<file path="src/rtl/shifter_pkg.sv">
// Shared types and helpers for the pipelined barrel shifter.
// Covers the operation encoding and the pipeline depth calculation.
package shifter_pkg;

    typedef enum logic [1:0] {
        SHIFT_SLL = 2'b00,
        SHIFT_SRL = 2'b01,
        SHIFT_SRA = 2'b10,
        SHIFT_ROR = 2'b11
    } shift_op_t;

    // Number of pipeline registers: one per group of reg_every stages, rounded up.
    function automatic int calc_lat(input int shamt_w, input int reg_every);
        return (shamt_w + reg_every - 1) / reg_every;
    endfunction

endpackage

</file>
<file path="src/rtl/pipelined_barrel_shifter_if.sv">
// Operand/result handshake bundle for the pipelined barrel shifter.
// The master side feeds operands and consumes results; the slave side is the shifter.
interface pipelined_barrel_shifter_if import shifter_pkg::*; #(
    parameter int WIDTH = 32
);
    localparam int SHAMT_W = $clog2(WIDTH);

    logic               in_valid;
    logic               in_ready;
    logic [WIDTH-1:0]   in_data;
    logic [SHAMT_W-1:0] in_shamt;
    shift_op_t          in_op;
    logic               out_valid;
    logic               out_ready;
    logic [WIDTH-1:0]   out_data;
    logic               out_zero;

    modport master (
        output in_valid, in_data, in_shamt, in_op, out_ready,
        input  in_ready, out_valid, out_data, out_zero
    );

    modport slave (
        input  in_valid, in_data, in_shamt, in_op, out_ready,
        output in_ready, out_valid, out_data, out_zero
    );

endinterface

</file>
<file path="src/rtl/pipelined_barrel_shifter_stage.sv">
// One combinational power-of-two shift step of the barrel shifter.
// Shifts or rotates by DIST when enabled, otherwise passes the data through.
module shift_stage import shifter_pkg::*; #(
    parameter int WIDTH = 32,
    parameter int DIST  = 1
) (
    input  logic [WIDTH-1:0] data,
    input  logic             enable,
    input  shift_op_t        op,
    output logic [WIDTH-1:0] shifted
);

    always_comb begin
        shifted = data;
        if (enable) begin
            case (op)
                SHIFT_SLL: shifted = {data[WIDTH-DIST-1:0], {DIST{1'b0}}};
                SHIFT_SRL: shifted = {{DIST{1'b0}}, data[WIDTH-1:DIST]};
                // Every earlier SRA step keeps the MSB, so it still holds the original sign.
                SHIFT_SRA: shifted = {{DIST{data[WIDTH-1]}}, data[WIDTH-1:DIST]};
                SHIFT_ROR: shifted = {data[DIST-1:0], data[WIDTH-1:DIST]};
                default:   shifted = data;
            endcase
        end
    end

endmodule

</file>
<file path="src/rtl/pipelined_barrel_shifter.sv">
// Pipelined barrel shifter: log2(WIDTH) shift stages, largest distance first,
// a register after every REG_EVERY stages, and a whole-pipeline stall on backpressure.
module pipelined_barrel_shifter import shifter_pkg::*; #(
    parameter int WIDTH     = 32,
    parameter int REG_EVERY = 1
) (
    input logic                      clock,
    input logic                      reset,
    pipelined_barrel_shifter_if.slave bus
);

    localparam int SHAMT_W = $clog2(WIDTH);
    localparam int LAT     = calc_lat(SHAMT_W, REG_EVERY);

    logic               advance;

    logic [WIDTH-1:0]   stg_in    [SHAMT_W];
    logic [WIDTH-1:0]   stg_out   [SHAMT_W];
    logic [SHAMT_W-1:0] stg_shamt [SHAMT_W];
    shift_op_t          stg_op    [SHAMT_W];

    logic               vld_d     [LAT];
    logic [WIDTH-1:0]   data_d    [LAT];
    logic [SHAMT_W-1:0] shamt_d   [LAT];
    shift_op_t          op_d      [LAT];

    logic               vld_p     [LAT];
    logic [WIDTH-1:0]   data_p    [LAT];
    logic [SHAMT_W-1:0] shamt_p   [LAT];
    shift_op_t          op_p      [LAT];
    logic               zero_p;

    assign advance       = !vld_p[LAT-1] || bus.out_ready;
    assign bus.in_ready  = advance;
    assign bus.out_valid = vld_p[LAT-1];
    assign bus.out_data  = data_p[LAT-1];
    assign bus.out_zero  = zero_p;

    // Stage j shifts by 2^(SHAMT_W-1-j); the first stage of each group reads the previous register.
    for (genvar j = 0; j < SHAMT_W; j++) begin : g_stage
        localparam int K = SHAMT_W - 1 - j;
        localparam int G = j / REG_EVERY;

        if (j == 0) begin : g_src_in
            assign stg_in[j] = bus.in_data;
        end else if (j % REG_EVERY == 0) begin : g_src_reg
            assign stg_in[j] = data_p[G-1];
        end else begin : g_src_comb
            assign stg_in[j] = stg_out[j-1];
        end

        if (G == 0) begin : g_ctl_in
            assign stg_shamt[j] = bus.in_shamt;
            assign stg_op[j]    = bus.in_op;
        end else begin : g_ctl_reg
            assign stg_shamt[j] = shamt_p[G-1];
            assign stg_op[j]    = op_p[G-1];
        end

        shift_stage #(
            .WIDTH (WIDTH),
            .DIST  (1 << K)
        ) u_stage (
            .data    (stg_in[j]),
            .enable  (stg_shamt[j][K]),
            .op      (stg_op[j]),
            .shifted (stg_out[j])
        );
    end

    // Register g captures the last stage of group g; the final group may be short.
    for (genvar g = 0; g < LAT; g++) begin : g_reg_in
        localparam int LAST_J = ((g + 1) * REG_EVERY < SHAMT_W) ? (g + 1) * REG_EVERY - 1
                                                                 : SHAMT_W - 1;
        assign data_d[g] = stg_out[LAST_J];

        if (g == 0) begin : g_head
            assign vld_d[g]   = bus.in_valid;
            assign shamt_d[g] = bus.in_shamt;
            assign op_d[g]    = bus.in_op;
        end else begin : g_body
            assign vld_d[g]   = vld_p[g-1];
            assign shamt_d[g] = shamt_p[g-1];
            assign op_d[g]    = op_p[g-1];
        end
    end

    // Pipeline registers p0..p(LAT-1); payload only loads with a valid beat so the
    // output keeps its last result after draining.
    always_ff @(posedge clock or posedge reset) begin
        if (reset) begin
            for (int g = 0; g < LAT; g++) begin
                vld_p[g]   <= 1'b0;
                data_p[g]  <= '0;
                shamt_p[g] <= '0;
                op_p[g]    <= SHIFT_SLL;
            end
            zero_p <= 1'b0;
        end else if (advance) begin
            for (int g = 0; g < LAT; g++) begin
                vld_p[g] <= vld_d[g];
                if (vld_d[g]) begin
                    data_p[g]  <= data_d[g];
                    shamt_p[g] <= shamt_d[g];
                    op_p[g]    <= op_d[g];
                end
            end
            if (vld_d[LAT-1]) begin
                zero_p <= (data_d[LAT-1] == '0);
            end
        end
    end

endmodule

</file>
<file path="src/flat_wrapper.sv">
// flat-port wrapper written by rule: the top's interface ports become plain ports
module pipelined_barrel_shifter_flat import shifter_pkg::*;
#(
    parameter int WIDTH     = 32,
    parameter int REG_EVERY = 1
)
  (clock, reset, bus_in_valid, bus_in_data, bus_in_shamt, bus_in_op, bus_out_ready, bus_in_ready, bus_out_valid, bus_out_data, bus_out_zero);
  pipelined_barrel_shifter_if #(.WIDTH(WIDTH)) bus_i ();
  input logic clock;
  input logic reset;
  input wire logic [$bits(bus_i.in_valid)-1:0] bus_in_valid;
  input wire logic [$bits(bus_i.in_data)-1:0] bus_in_data;
  input wire logic [$bits(bus_i.in_shamt)-1:0] bus_in_shamt;
  input wire logic [$bits(bus_i.in_op)-1:0] bus_in_op;
  input wire logic [$bits(bus_i.out_ready)-1:0] bus_out_ready;
  output wire logic [$bits(bus_i.in_ready)-1:0] bus_in_ready;
  output wire logic [$bits(bus_i.out_valid)-1:0] bus_out_valid;
  output wire logic [$bits(bus_i.out_data)-1:0] bus_out_data;
  output wire logic [$bits(bus_i.out_zero)-1:0] bus_out_zero;
  assign bus_i.in_valid = bus_in_valid;
  assign bus_i.in_data = bus_in_data;
  assign bus_i.in_shamt = bus_in_shamt;
  assign bus_i.in_op = bus_in_op;
  assign bus_i.out_ready = bus_out_ready;
  assign bus_in_ready = bus_i.in_ready;
  assign bus_out_valid = bus_i.out_valid;
  assign bus_out_data = bus_i.out_data;
  assign bus_out_zero = bus_i.out_zero;
  pipelined_barrel_shifter #(.WIDTH(WIDTH), .REG_EVERY(REG_EVERY)) u_core (.clock(clock), .reset(reset), .bus(bus_i));
endmodule
</file>
<file path="config.mk">
export PLATFORM = asap7
export DESIGN_NAME = pipelined_barrel_shifter_flat
export DESIGN_NICKNAME = d
export VERILOG_FILES = /design/src/rtl/shifter_pkg.sv /design/src/rtl/pipelined_barrel_shifter_if.sv /design/src/rtl/pipelined_barrel_shifter_stage.sv /design/src/rtl/pipelined_barrel_shifter.sv /design/src/flat_wrapper.sv
export SDC_FILE = /design/constraint.sdc
export NUM_CORES = 1
export LEC_CHECK = 0
export BUFFER_PORTS_ARGS = -buffer_cell BUFx2_ASAP7_75t_R
export CAP_MARGIN = 20
export CELL_PAD_IN_SITES_DETAIL_PLACEMENT = 1
export CELL_PAD_IN_SITES_GLOBAL_PLACEMENT = 1
export CORE_ASPECT_RATIO = 0.7
export CORE_UTILIZATION = 55
export CORNER = BC
export CTS_BUF_LIST = BUFx4_ASAP7_75t_R BUFx8_ASAP7_75t_R
export CTS_CLUSTER_DIAMETER = 50
export CTS_CLUSTER_SIZE = 24
export DETAILED_ROUTE_END_ITERATION = 6
export PLACE_DENSITY_LB_ADDON = 0.3
export SLEW_MARGIN = 10
export SYNTH_ARGS = -nofsm -noshare
export SYNTH_HDL_FRONTEND = slang
export SYNTH_HIERARCHICAL = 1
export SYNTH_MINIMUM_KEEP_SIZE = 0
export SYNTH_SLANG_ARGS = --single-unit
</file>
<file path="constraint.sdc">
# times in ps, capacitances in fF
create_clock -name clock -period 480 [get_ports clock]
set_input_delay 0 -clock clock [delete_from_list [all_inputs] [get_ports clock]]
set_output_delay 0 -clock clock [all_outputs]
set_load 0.5 [all_outputs]
</file>
<file path="asap7_excerpts/config.mk">
# Some lines of asap7/config.mk
# A value set with ?= is a default, which the design's own settings replace.
export DONT_USE_CELLS          = *x1p*_ASAP7* *xp*_ASAP7*
export DONT_USE_CELLS          += SDF* ICG*
export IO_PLACER_H             ?= M4
export IO_PLACER_V             ?= M5
export MIN_ROUTING_LAYER       ?= M2
export MIN_CLK_ROUTING_LAYER   ?= M4
export MAX_ROUTING_LAYER       ?= M7
</file>
<file path="asap7_excerpts/tech.lef">
# Some lines of asap7/lef/asap7_tech_1x_201209.lef
LAYER M1
  TYPE ROUTING ;
  DIRECTION VERTICAL ;
  PITCH 0.036 ;
  WIDTH 0.018 ;
END M1
LAYER M2
  TYPE ROUTING ;
  DIRECTION HORIZONTAL ;
  WIDTH 0.018 ;
  PITCH 0.045 0.036 ;
END M2
LAYER M3
  TYPE ROUTING ;
  DIRECTION VERTICAL ;
  PITCH 0.036 ;
  WIDTH 0.018 ;
END M3
LAYER M4
  TYPE ROUTING ;
  DIRECTION HORIZONTAL ;
  PITCH 0.048 ;
  WIDTH 0.024 ;
END M4
LAYER M5
  TYPE ROUTING ;
  DIRECTION VERTICAL ;
  PITCH 0.048 ;
  WIDTH 0.024 ;
END M5
LAYER M6
  TYPE ROUTING ;
  DIRECTION HORIZONTAL ;
  PITCH 0.064 ;
  WIDTH 0.032 ;
END M6
LAYER M7
  TYPE ROUTING ;
  DIRECTION VERTICAL ;
  PITCH 0.064 ;
  WIDTH 0.032 ;
  TYPE ROUTING ;
  DIRECTION VERTICAL ;
END M7
# Some lines of asap7/lef/asap7sc7p5t_28_R_1x_220121a.lef
SITE asap7sc7p5t
  CLASS CORE ;
  SIZE 0.054 BY 0.270 ;
END asap7sc7p5t
</file>
<file path="asap7_excerpts/setRC.tcl">
# Some lines of asap7/setRC.tcl
# kohm/um and fF/um, for estimates until the routed wires are extracted.
set_layer_rc -layer M2 -resistance 4.62311E-02 -capacitance 1.84542E-01
set_layer_rc -layer M3 -resistance 3.63251E-02 -capacitance 1.53955E-01
set_layer_rc -layer M4 -resistance 2.03083E-02 -capacitance 1.89434E-01
set_layer_rc -layer M5 -resistance 1.93005E-02 -capacitance 1.71593E-01
set_layer_rc -layer M6 -resistance 1.18619E-02 -capacitance 1.76146E-01
set_layer_rc -layer M7 -resistance 1.25311E-02 -capacitance 1.47030E-01
set_wire_rc -signal -resistance 3.23151E-02 -capacitance 1.73323E-01
set_wire_rc -clock -resistance 5.13971E-02 -capacitance 1.44549E-01
</file>
<file path="asap7_excerpts/cells.lib">
/* Parts of the Liberty data used for synthesis and timing (excerpt, values as in the source). It
   holds, for a selection of cell families, the type with the most total area after synthesis (run
   1). Some cells of the worst setup path after synthesis (run 1) are included. Some of that path's
   arcs have their delay table, with only the index points near the path's slews and loads. Where
   several tables fit an arc's edges, the slowest sets its delay; tables that set no delay on this
   path are left out. Further tables are examples, with their first few index points only. Units and
   nominal conditions, the same in each file, are given once. Everything else is left out. */
/* asap7/lib/NLDM/asap7sc7p5t_AO_RVT_FF_nldm_211120.lib.gz */
library (asap7sc7p5t_AO_RVT_FF_nldm_211120) {
  delay_model : table_lookup;
  capacitive_load_unit (1,ff);
  leakage_power_unit : "1pW";
  time_unit : "1ps";
  voltage_unit : "1V";
  input_threshold_pct_fall : 50;
  input_threshold_pct_rise : 50;
  nom_temperature : 0;
  nom_voltage : 0.77;
  output_threshold_pct_fall : 50;
  output_threshold_pct_rise : 50;
  slew_lower_threshold_pct_fall : 10;
  slew_lower_threshold_pct_rise : 10;
  slew_upper_threshold_pct_fall : 90;
  slew_upper_threshold_pct_rise : 90;
  operating_conditions (PVT_0P77V_0C) {
    process : 1;
    temperature : 0;
    voltage : 0.77;
  }
  lu_table_template (delay_template_7x7_x1) {
    variable_1 : input_net_transition;
    variable_2 : total_output_net_capacitance;
  }
  cell (AO221x2_ASAP7_75t_R) {
    area : 0.16038;
    pin (Y) {
      direction : output;
      function : "(A1 * A2) + (B1 * B2) + (C)";
      timing () {
        related_pin : "C";
        timing_sense : positive_unate;
        timing_type : combinational;
        when : "(A1 * !A2 * B1 * !B2)";
        cell_fall (delay_template_7x7_x1) {
          index_1 ("5, 10, 20");
          index_2 ("1.44, 2.88");
          values ( \
            "25.6064, 28.5583", \
            "26.7387, 29.6882", \
            "28.9955, 31.9456" \
          );
        }
      }
    }
    pin (A1) {
      direction : input;
      capacitance : 0.523944;
      rise_capacitance : 0.516695;
      fall_capacitance : 0.523944;
    }
    pin (A2) {
      direction : input;
      capacitance : 0.489429;
      rise_capacitance : 0.487333;
      fall_capacitance : 0.489429;
    }
    pin (B1) {
      direction : input;
      capacitance : 0.570629;
      rise_capacitance : 0.570541;
      fall_capacitance : 0.570629;
    }
    pin (B2) {
      direction : input;
      capacitance : 0.537131;
      rise_capacitance : 0.537131;
      fall_capacitance : 0.532441;
    }
    pin (C) {
      direction : input;
      capacitance : 0.533998;
      rise_capacitance : 0.526702;
      fall_capacitance : 0.533998;
    }
  }
}
/* asap7/lib/NLDM/asap7sc7p5t_INVBUF_RVT_FF_nldm_220122.lib.gz */
library (asap7sc7p5t_INVBUF_RVT_FF_nldm_211120) {
  lu_table_template (delay_template_7x7_x1) {
    variable_1 : input_net_transition;
    variable_2 : total_output_net_capacitance;
  }
  cell (BUFx3_ASAP7_75t_R) {
    area : 0.08748;
    pin (Y) {
      direction : output;
      function : "A";
      timing () {
        related_pin : "A";
        timing_sense : positive_unate;
        timing_type : combinational;
        cell_fall (delay_template_7x7_x1) {
          index_1 ("20, 40");
          index_2 ("2.88, 5.76");
          values ( \
            "18.4813, 21.196", \
            "23.1935, 26.0286" \
          );
        }
      }
    }
    pin (A) {
      direction : input;
      capacitance : 0.693513;
      rise_capacitance : 0.693366;
      fall_capacitance : 0.693513;
    }
  }
  cell (INVx1_ASAP7_75t_R) {
    area : 0.04374;
    pin (Y) {
      direction : output;
      function : "!A";
      timing () {
        related_pin : "A";
        timing_sense : negative_unate;
        timing_type : combinational;
        cell_fall (delay_template_7x7_x1) {
          index_1 ("20, 40");
          index_2 ("2.88, 5.76");
          values ( \
            "14.3589, 21.2492", \
            "18.6943, 27.2499" \
          );
        }
      }
    }
    pin (A) {
      direction : input;
      capacitance : 0.683716;
      rise_capacitance : 0.683678;
      fall_capacitance : 0.683716;
    }
  }
}
/* asap7/lib/NLDM/asap7sc7p5t_OA_RVT_FF_nldm_211120.lib.gz */
library (asap7sc7p5t_OA_RVT_FF_nldm_211120) {
  lu_table_template (delay_template_7x7_x1) {
    variable_1 : input_net_transition;
    variable_2 : total_output_net_capacitance;
  }
  power_lut_template (power_template_7x7_x1) {
    variable_1 : input_transition_time;
    variable_2 : total_output_net_capacitance;
  }
  cell (OA21x2_ASAP7_75t_R) {
    area : 0.10206;
    leakage_power () {
      value : 118.393;
    }
    pin (Y) {
      direction : output;
      function : "(A1 * B) + (A2 * B)";
      internal_power () {
        related_pin : "B";
        when : "(!A1 * A2)";
        rise_power (power_template_7x7_x1) {
          index_1 ("5, 10");
          index_2 ("1.44, 2.88, 5.76");
          values ( \
            "0.2211, 0.231332, 0.242734", \
            "0.215092, 0.224645, 0.236653" \
          );
        }
      }
    }
    pin (A1) {
      direction : input;
      capacitance : 0.618357;
      rise_capacitance : 0.61012;
      fall_capacitance : 0.618357;
    }
    pin (A2) {
      direction : input;
      capacitance : 0.64849;
      rise_capacitance : 0.64849;
      fall_capacitance : 0.648421;
    }
    pin (B) {
      direction : input;
      capacitance : 0.636321;
      rise_capacitance : 0.636321;
      fall_capacitance : 0.629252;
    }
  }
  cell (OAI21x1_ASAP7_75t_R) {
    area : 0.11664;
    pin (Y) {
      direction : output;
      function : "(!A1 * !A2) + (!B)";
      timing () {
        related_pin : "B";
        timing_sense : negative_unate;
        timing_type : combinational;
        when : "(!A1 * A2)";
        cell_rise (delay_template_7x7_x1) {
          index_1 ("10, 20");
          index_2 ("0.72, 1.44");
          values ( \
            "5.77036, 7.0775", \
            "7.50921, 9.28714" \
          );
        }
      }
    }
    pin (A1) {
      direction : input;
      capacitance : 1.23921;
      rise_capacitance : 1.23921;
      fall_capacitance : 1.22492;
    }
    pin (A2) {
      direction : input;
      capacitance : 1.07892;
      rise_capacitance : 1.07761;
      fall_capacitance : 1.07892;
    }
    pin (B) {
      direction : input;
      capacitance : 1.37889;
      rise_capacitance : 1.37827;
      fall_capacitance : 1.37889;
    }
  }
}
/* asap7/lib/NLDM/asap7sc7p5t_SIMPLE_RVT_FF_nldm_211120.lib.gz */
library (asap7sc7p5t_SIMPLE_RVT_FF_nldm_250407) {
  lu_table_template (delay_template_7x7) {
    variable_1 : input_net_transition;
    variable_2 : total_output_net_capacitance;
  }
  cell (AND2x2_ASAP7_75t_R) {
    area : 0.08748;
    cell_leakage_power : 91.3895;
    leakage_power () {
      value : 91.3895;
    }
    pin (Y) {
      direction : output;
      function : "(A * B)";
      timing () {
        related_pin : "B";
        timing_sense : positive_unate;
        timing_type : combinational;
        cell_fall (delay_template_7x7) {
          index_1 ("5, 10");
          index_2 ("1.44, 2.88, 5.76");
          values ( \
            "13.9294, 16.1726, 19.993", \
            "15.5715, 17.8149, 21.6388" \
          );
        }
      }
    }
    pin (A) {
      direction : input;
      capacitance : 0.565527;
      rise_capacitance : 0.565527;
      fall_capacitance : 0.554236;
    }
    pin (B) {
      direction : input;
      capacitance : 0.577011;
      rise_capacitance : 0.576139;
      fall_capacitance : 0.577011;
    }
  }
  cell (OR4x1_ASAP7_75t_R) {
    area : 0.10206;
    pin (Y) {
      direction : output;
      function : "(A) + (B) + (C) + (D)";
      timing () {
        related_pin : "D";
        timing_sense : positive_unate;
        timing_type : combinational;
        cell_fall (delay_template_7x7) {
          index_1 ("5, 10");
          index_2 ("0.72, 1.44, 2.88");
          values ( \
            "25.4774, 28.3551, 33.0621", \
            "26.2724, 29.148, 33.85" \
          );
        }
      }
    }
    pin (A) {
      direction : input;
      capacitance : 0.65693;
      rise_capacitance : 0.65693;
      fall_capacitance : 0.65538;
    }
    pin (B) {
      direction : input;
      capacitance : 0.613645;
      rise_capacitance : 0.602144;
      fall_capacitance : 0.613645;
    }
    pin (C) {
      direction : input;
      capacitance : 0.612334;
      rise_capacitance : 0.599666;
      fall_capacitance : 0.612334;
    }
    pin (D) {
      direction : input;
      capacitance : 0.630443;
      rise_capacitance : 0.61667;
      fall_capacitance : 0.630443;
    }
  }
}
/* asap7/lib/NLDM/asap7sc7p5t_SEQ_RVT_FF_nldm_220123.lib */
library (asap7sc7p5t_SEQ_RVT_FF_nldm_220123) {
  power_lut_template (passive_power_template_7x1) {
    variable_1 : input_transition_time;
  }
  cell (DFFASRHQNx1_ASAP7_75t_R) {
    area : 0.37908;
    leakage_power () {
      value : 190.671;
    }
    pin (QN) {
      direction : output;
      function : "IQN";
    }
    pin (CLK) {
      direction : input;
      capacitance : 0.503152;
      rise_capacitance : 0.503152;
      fall_capacitance : 0.502958;
      internal_power () {
        when : "(!D * !RESETN * !SETN * !QN)";
        rise_power (passive_power_template_7x1) {
          index_1 ("5, 10, 20");
          values ( \
            "0.3345, 0.32966, 0.324972" \
          );
        }
      }
    }
    pin (D) {
      direction : input;
      capacitance : 0.623429;
      rise_capacitance : 0.623429;
      fall_capacitance : 0.620511;
    }
    pin (RESETN) {
      direction : input;
      capacitance : 0.802909;
      rise_capacitance : 0.802909;
      fall_capacitance : 0.800303;
    }
    pin (SETN) {
      direction : input;
      capacitance : 1.16446;
      rise_capacitance : 1.16211;
      fall_capacitance : 1.16446;
    }
    ff (IQN,IQNN) {
      clear : "!SETN";
      clocked_on : "CLK";
      next_state : "!D";
      preset : "!RESETN";
    }
  }
}
</file>
## Use of the excerpt's cells after synthesis (run 1)

Cells by type:

| cell | count | area of all instances (um^2) |
|---|---|---|
| DFFASRHQNx1 | 184 | 69.751 |
| OA21x2 | 192 | 19.596 |
| AND2x2 | 167 | 14.609 |
| INVx1 | 184 | 8.048 |
| AO221x2 | 46 | 7.377 |
| BUFx3 | 20 | 1.750 |
| OR4x1 | 4 | 0.408 |
| OAI21x1 | 2 | 0.233 |
| other types (25) | 585 | 57.314 |
| all cells | 1384 | 179.086 |

## Cell delays on the worst setup path before layout (run 1)

OpenSTA, ideal clock, no wires.

- Kind: register to register
- Launch clock arrival: 0.0 ps

Arcs:

| cell | pins | edge in and out | slew at the input (ps) | load capacitance (fF) | cell delay (ps) |
|---|---|---|---|---|---|
| DFFASRHQNx1 | CLK -> QN | rise -> rise | 0.0 | 1.76 | 40.3 |
| INVx1 | A -> Y | rise -> fall | 20.5 | 4.98 | 19.5 |
| BUFx3 | A -> Y | fall -> fall | 27.7 | 5.54 | 22.8 |
| AND2x2 | A -> Y | fall -> fall | 13.0 | 1.11 | 17.0 |
| AND2x2 | B -> Y | fall -> fall | 6.6 | 0.53 | 13.0 |
| AO221x2 | C -> Y | fall -> fall | 5.1 | 1.24 | 25.2 |
| OR4x1 | D -> Y | fall -> fall | 9.8 | 0.56 | 25.6 |
| OR5x1 | E -> Y | fall -> fall | 9.1 | 0.56 | 31.5 |
| OR5x1 | E -> Y | fall -> fall | 10.5 | 1.38 | 35.3 |
| OAI21x1 | B -> Y | fall -> rise | 15.0 | 0.62 | 6.4 |

- Arrival: 236.7 ps
- Required time: 464.7 ps
- Slack: 228.1 ps

==> results of run 1 <==
## synth_stat cells, drive strengths merged
| library cell | n | share of area |
|---|---|---|
| OA21 | 192 | 0.11 |
| INV | 188 | 0.046 |
| DFFASRHQN | 184 | 0.39 |
| AND2 | 178 | 0.091 |
| BUF | 149 | 0.072 |
| AO21 | 115 | 0.058 |
| AO221 | 104 | 0.088 |
| OR3 | 100 | 0.049 |
| AND3 | 74 | 0.036 |
| NAND2 | 43 | 0.021 |
| AO22 | 14 | 0.010 |
| NOR2 | 8 | 0.0049 |
| OR2 | 8 | 0.0054 |
| OA22 | 7 | 0.0057 |
| AOI21 | 5 | 0.0033 |
| OR5 | 5 | 0.0033 |
| OR4 | 4 | 0.0023 |
| AO222 | 2 | 0.0020 |
| OAI21 | 2 | 0.0013 |
| AO31 | 1 | 0.0013 |
| TIEHI | 1 | 0.00024 |
## worst max-delay path, cell delays in order, from the launching register on
cell         delay (ps)
DFFASRHQNx1          46
INVx1                 9
BUFx3                31
INVx1                70
AO221x2              39
OR4x1                29
OR5x1                33
OR5x1                36
OAI21x1               7
## stage by stage
stage | instance area, um2 | std cells | setup WS [ps]
final | 198.2 | 1770 | 155.1
after detailed placement | 185.0 | 1622 | 167.2
after global placement | 184.7 | 1621 | 171.0
after global routing | 198.2 | 1770 | 152.8
after CTS | 198.2 | 1770 | 165.5
after floorplan | 187.1 | 1567 | 132.9
## final cells by class
| cell class | count | share of cell area |
|---|---|---|
| Multi-Input combinational cell | 862 | 0.4447 |
| Sequential cell | 184 | 0.3520 |
| Tie cell | 184 | 0.04061 |
| Clock inverter | 13 | 0.006842 |
| Clock buffer | 19 | 0.01677 |
| Timing Repair Buffer | 210 | 0.08086 |
| Inverter | 188 | 0.04208 |
| Tap cell | 110 | 0.01619 |
## cell families after synthesis
kind of cell | after synthesis | synth area share
buffers and inverters | 337 | 0.1182
DFF | 184 | 0.3895
and+or+nand+nor | 420 | 0.2127
AOI/OAI and AO/OA | 442 | 0.2794
other | 1 | 0.0002442
## registers in the layout (all words and copies together) (netlist names)
name / flops
u_core/op_d: 8
u_core/bus.out_zero: 1
u_core/bus.out_valid: 1
u_core/bus.out_data: 32
u_core/vld_d: 4
u_core/data_p: 128
u_core/shamt_d: 10
## worst min-delay path by stage
stage / depth (start not counted) / slack [ps] / startpoint / endpoint
after global placement: 2 / 17 / bus_in_shamt[3] / u_core/shamt_d[18]
after floorplan: 1 / 5 / bus_in_op[0] / u_core/op_d[6]
after global routing: 5 / 1 / bus_in_data[3] / u_core/data_p[147]
after CTS: 5 / 0.4 / bus_in_data[3] / u_core/data_p[147]
final: 5 / 5 / bus_in_data[3] / u_core/data_p[147]
after detailed placement: 2 / 17 / bus_in_shamt[3] / u_core/shamt_d[18]
## where the power goes
part	total, W	internal, W	switching (W)
Clock	0.000427	0.000196	0.000232
Sequential	0.00110	0.000983	0.000113
Combinational	0.00236	0.00127	0.00109
Total	0.00388	0.00245	0.00143
## per-layer routing
metal	GRT usage	routed length [um]
M7	0	0
M4	0.03403	584
M5	0.02227	71
M3	0.2676	2170
M6	0	0
M2	0.3560	1783
## repair_timing
action                    in CTS  in global routing
setup buffers                  0                  0
hold buffers                 116                  0
hold endpoints to repair      71                  0
==> key figures, run 1 <==
CTS
  – Clock Latency Late Sink: roughly 51 ps
  – Clock root cell: BUFx8
  – CTS tree: built
  – Clock-pin transition on the worst setup and hold timing paths: 15 ps
  – Number of CTS-inserted buffers: 17
  – CTS HTree Levels: 4
  – # resized after CTS: 0
  – Clock tree buffer depth: 2
  – Sink Count: 184

Cells and area
  – Sequential cell area: 69.75 um2
  – Share of layout cells above drive strength 1: 0.4247
  – Final Util: 0.6209
  – Multi-input gate area: 88.12 um2
  – Area growth syn-to-layout: 10.66%
  – Nets: 1690
  – ANT cells: 0
  – Number of fillers in the final layout: 2455
  – Most frequent cells in the layout: 193 x BUFx2, 192 x OA21x2, 184 x DFFASRHQNx1, 184 x TIEHIx1, 183 x INVx1
  – Commonest non-fill, non-tap cell in the layout: BUFx2

Global route
  – Grt ovf: 0
  – Vias in the first global route: 12830
  – Largest net degree at the start of global routing: 69
  – Total GRT Usage: 0.1386
  – First-pass GRT wire length: 7.085 mm

STA
  – Max frequency: 3.078 GHz
  – Slew margin rel.: 0.4923
  – Fin. max-slew vios: 0
  – Crit path time final: ~320 ps
  – RSZ-0062 raised after global routing: false
  – Setup_tns: 0 ps
  – Final hold violation count: 0
  – Hold Slack: 4.743 ps
  – Crit share post-route: 0.6768
  – Setup Skew: 4.203 ps
  – Worst Max-Slew Pin Slew: approximately 160 ps
  – Finish-stage setup viols: 0

Critical path
  – WS Path Type: reg -> reg
  – Worst Path Required: 517 ps
  – Worst Setup SP: u_core/shamt_d[0]
  – FF-to-FF path depth: 8
  – CP Capture Type: flop
  – Reg2Reg Capture Point: u_core/bus.out_zero
  – Reg2reg start: u_core/shamt_d[0]
  – R2R Setup Slk: 155 ps
  – Worst-path maximum fanout: 35
  – Crit path launch type: flop
  – CP endpoint: u_core/bus.out_zero
  – CP Data Arrival Time: about 360 ps

Routing
  – Via density: slightly above 8
  – DRT iter0 DRCs: 584
  – Vias: 14290
  – Antenna-violating nets left: 0
  – DRT Pass-1 Iters: 4
  – DRC: 0
  – Total Routed Length: 4.609 mm
  – WL per Instance: 2.604 um

Placement
  – Final GP Congestion: 0.5750
  – Final HPWL DP: approximately 3.0 mm
  – I/O Buffers: 77

Floorplan
  – Number of top-level pins: 78
  – Cell row count: 55
  – Starting Density: 0.5611
  – Die Y-Extent: 17.10 um
  – Core region area: 319.2 um2
  – Die ar.: 402.9 um2
  – Chip width: about 24 um

Yosys
  – Post-synthesis area per instance: 0.1294 um2
  – Mapped cell area: 179.1 um2
  – Syn Inst Count: 1384
  – Number of library cell types mapped by synthesis: 33
  – Post-synthesis sequential area ratio: 0.3895
  – Ys Warns: 38
  – Number of synthesized register bits: 184

Status
  – Outcome: complete, no violations

Power and ir drop
  – Leak Pwr: 103.4 nW
  – Pwr/cell area: 19580 mW/mm2
  – Final Power: 0.003879 W
  – VDD IR max: 0.007185 V

Worst hold path
  – Worst hold-check path type: in -> reg

Run
  – Max Cap Viol: 0
(Power assumes the default switching activity.)
==> inputs of run 2 (changes only) <==
- CORE_UTILIZATION: 55 -> 51
- clock period: 480 -> 330 ps (I/O delays scaled with it)
==> key figures, run 2 (synthesis results as in run 1) <==
Critical path
  – Reg2reg start: u_core/shamt_d[0]
  – CP Capture Type: flop
  – FF-to-FF path depth: 9 (+1)
  – R2R Setup Slk: 44 ps (-111 ps)
  – WS Path Type: reg -> reg
  – Reg2Reg Capture Point: u_core/bus.out_zero
  – Crit path max-delay family: simple AND/OR/NAND/NOR gates
  – Crit path launch type: flop
  – Crit. path cell count: 9 (+1)
  – Crit path cell chain: INVx1, BUFx3, AND2x2, AND2x2, AO221x2, OR4x1, OR5x1, OR5x1, OAI21x1
  – Largest stage delay, worst path: 45 ps (-25 ps)
  – CP bufs+invs: 2 (-1)
  – CP endpoint: u_core/bus.out_zero
  – Worst Path Required: 367 ps (-150 ps)
  – Worst Setup SP: u_core/shamt_d[0]
  – CP Data Arrival Time: 323 ps (-38 ps)
  – Worst-path maximum fanout: 26 (-26%)
  – Slowest CP cell: DFFASRHQNx1

Routing
  – Vias: 14020 (-1.8%)
  – Total Routed Length: 4.290 mm (-6.9%)
  – DRC: 0 (unchanged)
  – Antenna-violating nets left: 0 (unchanged)
  – DRT Pass-1 Iters: 4 (unchanged)
  – WL per Instance: 2.406 um (-7.6%)
  – Via density: 7.865 (-2.6%)
  – DRT iter0 DRCs: 560 (-4.1%)

Global route
  – Vias in the first global route: 12620 (-1.7%)
  – First-pass GRT wire length: 6.744 mm (-4.8%)
  – Largest net degree at the start of global routing: 103 (+49%)
  – Total GRT Usage: 0.1203 (-0.01829)
  – Grt ovf: 0 (unchanged)

Power and ir drop
  – Leak Pwr: 103.8 nW (+0.32%)
  – Comb power frac: 0.607 (about the same)
  – Psw: 0.002067 W (+44%)
  – Net Sw Frac: 0.3677 (-0.001976)
  – VDD IR max: 0.006529 V (-9.1%)
  – Final Power: 0.005621 W (+45%)
  – Clock power frac: 0.111 (about the same)
  – Internal power: 0.003554 W (+45%)
  – Pwr/cell area: 28210 mW/mm2 (+44%)
  – Share of power burned in registers: 0.283 (about the same)

Floorplan
  – Die ar.: 431.3 um2 (+7.0%)
  – Die Y-Extent: 17.68 um (+3.4%)
  – Core region area: 344.1 um2 (+7.8%)
  – Starting Density: 0.5205 (-0.04061)
  – Number of top-level pins: 78 (unchanged)
  – Chip width: 24.40 um (+3.5%)
  – Cell row count: 57 (+3.6%)

Cells and area
  – Max reg flops: 128 (unchanged)
  – Area growth syn-to-layout: 11.24%
  – Most frequent cells in the layout: 197 x BUFx2, 192 x OA21x2, 184 x DFFASRHQNx1, 184 x TIEHIx1, 183 x INVx1
  – Nets: 1699 (+0.53%)
  – Non-filler cells in the finished layout: 1783 (+0.73%)
  – ANT cells: 0 (unchanged)
  – Commonest non-fill, non-tap cell in the layout: BUFx2
  – Share of layout cells above drive strength 1: 0.4278 (+0.003102)
  – Top reg by flops: u_core/data_p

CTS
  – Clock tree buffer depth: 2 (unchanged)
  – Number of CTS-inserted buffers: 17 (unchanged)
  – Clock Latency Late Sink: 53 ps (about the same)
  – Postcts setup bufs: 0 (unchanged)
  – CTS HTree Levels: 4 (unchanged)
  – # resized after CTS: 0 (unchanged)
  – Clock root cell: BUFx8
  – CTS tree: built
  – Clock-pin transition on the worst setup and hold timing paths: 16 ps (about the same)
  – Sink Count: 184 (unchanged)

STA
  – Finish-stage setup viols: 0 (unchanged)
  – Fin. max-slew vios: 0 (unchanged)
  – Worst Max-Slew Pin Slew: 227.1 ps (+64.66 ps)
  – Setup Skew: 5.299 ps (+1.096 ps)
  – Final worst slack: 43.74 ps (-111.4 ps)
  – Crit share post-route: 0.8674 (+0.1906)
  – Crit path time final: 286.3 ps (-38.61 ps)
  – Final hold violation count: 0 (unchanged)
  – RSZ-0062 raised after global routing: false
  – Slew margin rel.: 0.2902 (-0.2021)
  – Hold Slack: 2.571 ps (-2.172 ps)
  – Max frequency: 3.493 GHz (+13%)
  – Setup_tns: 0 ps (unchanged)

Placement
  – Final HPWL DP: 2.961 mm (-2.3%)
  – Final GP Congestion: 0.5740 (-0.17%)
  – Place WS: 47.96 ps (-119.3 ps)
  – I/O Buffers: 77 (unchanged)
  – Placed cells: 1631 (+0.55%)

Status
  – Outcome: complete, no violations

Worst hold path
  – Worst hold-check path type: in -> reg

Run
  – Max Cap Viol: 0 (unchanged)
-- run 2: cell types whose count changed in the layout (fill, tap and decap cells not counted) --
cell and change:
INVx4 -3, BUFx3 +6, BUFx2 +4, BUFx16f -1, CKINVDCx5p33 +2, INVx5 +4
BUFx8 -1, INVx2 +2, INVx3 -4
-- run 2: worst reg2reg max path: stages, from the launching register on --
cell,delay [ps]
DFFASRHQNx1,45
INVx1,25
BUFx3,36
AND2x2,26
AND2x2,14
AO221x2,27
OR4x1,26
OR5x1,33
OR5x1,36
OAI21x1,7
-- run 2: layout make-up --
class                      count  area (um2)
clock buffer                  18       3.149
tie                          184       8.048
multi-input combinational    862       88.12
fill                        2553       144.8
timing repair buffer         219       16.52
clock inverter                14       1.954
tap                          114       3.324
sequential                   184       69.75
inverter                     188       8.354
-- run 2: how the worst min path moves through the flow --
stage / cells after the start / end / startpoint
floorplan: 1 / u_core/op_d[6] / bus_in_op[0]
global placement: 2 / u_core/shamt_d[15] / bus_in_shamt[0]
detailed placement: 2 / u_core/shamt_d[17] / bus_in_shamt[2]
CTS: 5 / u_core/data_p[157] / bus_in_data[13]
global route: 6 / u_core/vld_d[1] / bus_out_ready
finish: 5 / u_core/data_p[156] / bus_in_data[12]
-- run 2: power by group through the flow --
stage | Combinational [W] | Clock (W) | Sequential [W]
after floorplan | 0.00311 | 0 | 0.00160
after global placement | 0.00329 | 0 | 0.00160
after detailed placement | 0.00332 | 0 | 0.00161
after CTS | 0.00339 | 0.000627 | 0.00159
after global routing | 0.00355 | 0.000652 | 0.00161
final | 0.00341 | 0.000622 | 0.00159
-- run 2: routing by layer --
| metal | GRT usage | routed length [um] | vias to the layer above |
|---|---|---|---|
| M3 | 0.2128 | 1893 | 981 |
| M4 | 0.03355 | 546 | 76 |
| M1 | - | - | 5060 |
| M5 | 0.02157 | 72 | 0 |
| M2 | 0.3287 | 1778 | 7906 |
| M6 | 0 | 0 | 0 |
| M7 | 0 | 0 | - |
-- run 2: repair_timing --
item / 4_1_cts / 5_1_grt
setup endpoints to repair: 0 / 0
hold buffers: 120 / 0
endpoints found under the hold margin: 88 / 0
-- run 2: per-stage QoR --
step                      utilization  cell area, um2
final                          0.5790           199.2
after global routing           0.5790           199.2
after CTS                      0.5790           199.2
after detailed placement       0.5388           185.4
after global placement         0.5388           185.4
after floorplan                     -           187.1
==> inputs of run 3 (changes only) <==
- ABC_AREA: unset -> 1
- CORE_UTILIZATION: 51 -> 50
- RECOVER_POWER: unset -> 25
==> key figures, run 3 <==
Placement
  – Placed cells: 1884 (+16%)
  – Final HPWL DP: 3.129 mm (+5.7%)
  – I/O Buffers: 77 (unchanged)
  – Final GP Congestion: 0.5713 (-0.47%)

Cells and area
  – Final Util: 0.5674 (-0.01168)
  – Top reg by flops: u_core/data_p
  – Sequential cell area: 69.75 um2 (unchanged)
  – Commonest non-fill, non-tap cell in the layout: NOR2x1
  – Non-filler cells in the finished layout: 2069 (+16%)
  – Share of layout cells above drive strength 1: 0.2183 (-0.2095)
  – Nets: 1977 (+16%)
  – ANT cells: 0 (unchanged)
  – Max reg flops: 128 (unchanged)
  – Multi-input gate area: 99.99 um2 (+13%)
  – Area growth syn-to-layout: 12.50%
  – Most frequent cells in the layout: 267 x NOR2x1, 266 x INVx1, 232 x BUFx2, 213 x OAI21x1, 193 x AO21x1
  – Number of fillers in the final layout: 2961 (+16%)

Power and ir drop
  – Pwr/cell area: 27110 mW/mm2 (-3.9%)
  – Share of power burned in registers: 0.259 (-0.024)
  – Comb power frac: 0.635 (+0.028)
  – Psw: 0.002900 W (+40%)
  – Leak Pwr: 104.3 nW (+0.47%)
  – Net Sw Frac: 0.4852 (+0.1175)
  – Internal power: 0.003077 W (-13%)
  – Clock power frac: 0.107 (-0.004)
  – VDD IR max: 0.01037 V (+59%)

Yosys
  – Synth Flop Type: DFFASRHQNx1
  – Post-synthesis area per instance: 0.1225 um2 (-5.3%)
  – Syn Inst Count: 1600 (+16%)
  – Number of synthesized register bits: 184 (unchanged)
  – Number of library cell types mapped by synthesis: 27 (-18%)
  – Mapped cell area: 196.0 um2 (+9.5%)
  – Synth top area cells: DFFASRHQNx1 36%, OAI21x1 13%, NOR2x1 12%, AO21x1 8.6%, NAND2x1 6.4%
  – Most common cell in the netlist: INVx1
  – Ys Warns: 38 (unchanged)
  – Post-synthesis sequential area ratio: 0.3558 (-0.03363)
  – Most common library cells after synthesis: 268 x INVx1, 267 x NOR2x1, 213 x OAI21x1, 193 x AO21x1, 184 x DFFASRHQNx1
  – Synth async-reset ratio: 1.000 (unchanged)
  – Area leader, netlist: DFFASRHQNx1
  – Post-synth top area share: 0.3558 (-0.03363)

Global route
  – First-pass GRT wire length: 7.081 mm (+5.0%)
  – Grt ovf: 0 (unchanged)
  – Vias in the first global route: 13360 (+5.9%)
  – Total GRT Usage: 0.1154 (-0.004954)
  – Largest net degree at the start of global routing: 92 (-11%)

Worst hold path
  – Worst hold-check path type: in -> reg

Routing
  – DRT iter0 DRCs: 305 (-46%)
  – Vias: 14170 (+1.1%)
  – Via density: 6.850 (-13%)
  – DRT Pass-1 Iters: 4 (unchanged)
  – DRC: 0 (unchanged)
  – Total Routed Length: 4.420 mm (+3.0%)
  – Antenna-violating nets left: 0 (unchanged)
  – WL per Instance: 2.136 um (-11%)

Floorplan
  – Starting Density: 0.5043 (-0.01618)
  – Die Y-Extent: 18.57 um (+5.0%)
  – Cell row count: 61 (+7.0%)
  – Chip width: 25.67 um (+5.2%)
  – Number of top-level pins: 78 (unchanged)
  – Die ar.: 476.5 um2 (+10%)
  – Core region area: 388.7 um2 (+13%)

Critical path
  – CP Data Arrival Time: 288 ps (-36 ps)
  – Worst-path maximum fanout: 39 (+50%)
  – WS Path Type: reg -> reg
  – Crit path launch type: flop
  – Worst Path Required: 369 ps (+2 ps)
  – CP Capture Type: flop

CTS
  – Clock root cell: BUFx8
  – Number of CTS-inserted buffers: 17 (unchanged)
  – Clock-pin transition on the worst setup and hold timing paths: 18 ps (+2 ps)
  – Clock Latency Late Sink: 53 ps (about the same)
  – Clock tree buffer depth: 2 (unchanged)
  – Sink Count: 184 (unchanged)
  – Postcts setup bufs: 0 (unchanged)
  – CTS HTree Levels: 4 (unchanged)
  – CTS tree: built

STA
  – Setup Skew: 5.185 ps (-0.1136 ps)
  – Final hold violation count: 0 (unchanged)
  – Finish-stage setup viols: 0 (unchanged)
  – Worst Max-Slew Pin Slew: 243.7 ps (+16.58 ps)
  – Crit share post-route: 0.7529 (-0.1145)
  – Slew margin rel.: 0.2384 (-0.05181)
  – RSZ-0062 raised after global routing: false
  – Setup_tns: 0 ps (unchanged)
  – Fin. max-slew vios: 0 (unchanged)
  – Crit path time final: 248.5 ps (-37.80 ps)
  – Hold Slack: 3.217 ps (+0.6461 ps)
  – Max frequency: 4.025 GHz (+15%)

Run
  – Max Cap Viol: 0 (unchanged)

Status
  – Outcome: complete, no violations
run 3: cell families after synthesis:
kind of cell / share of synthesized area
DFF: 0.3558
buffers and inverters: 0.1338
other: 0.0002231
AOI/OAI and AO/OA: 0.2516
and+or+nand+nor: 0.2586
run 3: repair_timing:
action	in CTS	in global routing
gates resized for setup	0	0
endpoints found under the hold margin	138	4
hold buffers	152	1
run 3: worst max-delay path: stages, from the launching register on:
cell	delay [ps]
DFFASRHQNx1	50
NOR2x2	30
INVx2	16
AND2x4	28
BUFx6f	28
NOR2x1	17
AO21x1	14
BUFx2	13
run 3: final timing paths:
| path | start | endpoint | cells past startpoint | slack (ps) |
|---|---|---|---|---|
| max | u_core/bus.out_valid | u_core/shamt_d[17] | 7 | 82 |
| min | bus_in_op[1] | u_core/op_d[7] | 5 | 3 |
| max reg2reg | u_core/bus.out_valid | u_core/shamt_d[17] | 7 | 82 |
| min reg2reg | u_core/shamt_d[15] | u_core/shamt_d[10] | 1 | 41 |
| max in group asynchronous | reset | u_core/data_p[122] | 6 | 186 |
| min in group asynchronous | reset | u_core/data_p[135] | 5 | 4 |
run 3: final cells by class:
type / count / share of cell area
multi-input combinational: 1008 / 0.4535
tie: 184 / 0.03650
clock inverter: 15 / 0.01468
tap: 122 / 0.01613
clock buffer: 17 / 0.01349
inverter: 275 / 0.05726
sequential: 184 / 0.3163
timing repair buffer: 264 / 0.09217
run 3: power groups by stage:
stage / registers, W / logic (W) / clock network (W)
3_5_place_dp: 0.00156 / 0.00369 / 0
2_1_floorplan: 0.00152 / 0.00350 / 0
3_3_place_gp: 0.00156 / 0.00364 / 0
4_1_cts: 0.00155 / 0.00377 / 0.000642
6_report: 0.00155 / 0.00379 / 0.000637
5_1_grt: 0.00156 / 0.00398 / 0.000667
run 3: stage by stage:
step                instance area [um2]  total power (W)  setup slack (ps)
global placement                  202.9         0.005199             99.04
finish                            220.5         0.005978             81.54
detailed placement                203.2         0.005248             95.79
global route                      220.5         0.006208             76.34
floorplan                         204.0         0.005019             139.0
CTS                               220.5         0.005959             91.47
run 3: routing by layer:
metal	global-route usage	wire (um)	part of all wire	up-vias
M4	0.02323	353	0.080	85
M7	0	0	0	-
M1	-	-	-	5387
M3	0.2219	2104	0.48	631
M2	0.3019	1894	0.43	8070
M6	0	0	0	0
M5	0.01882	67	0.015	0
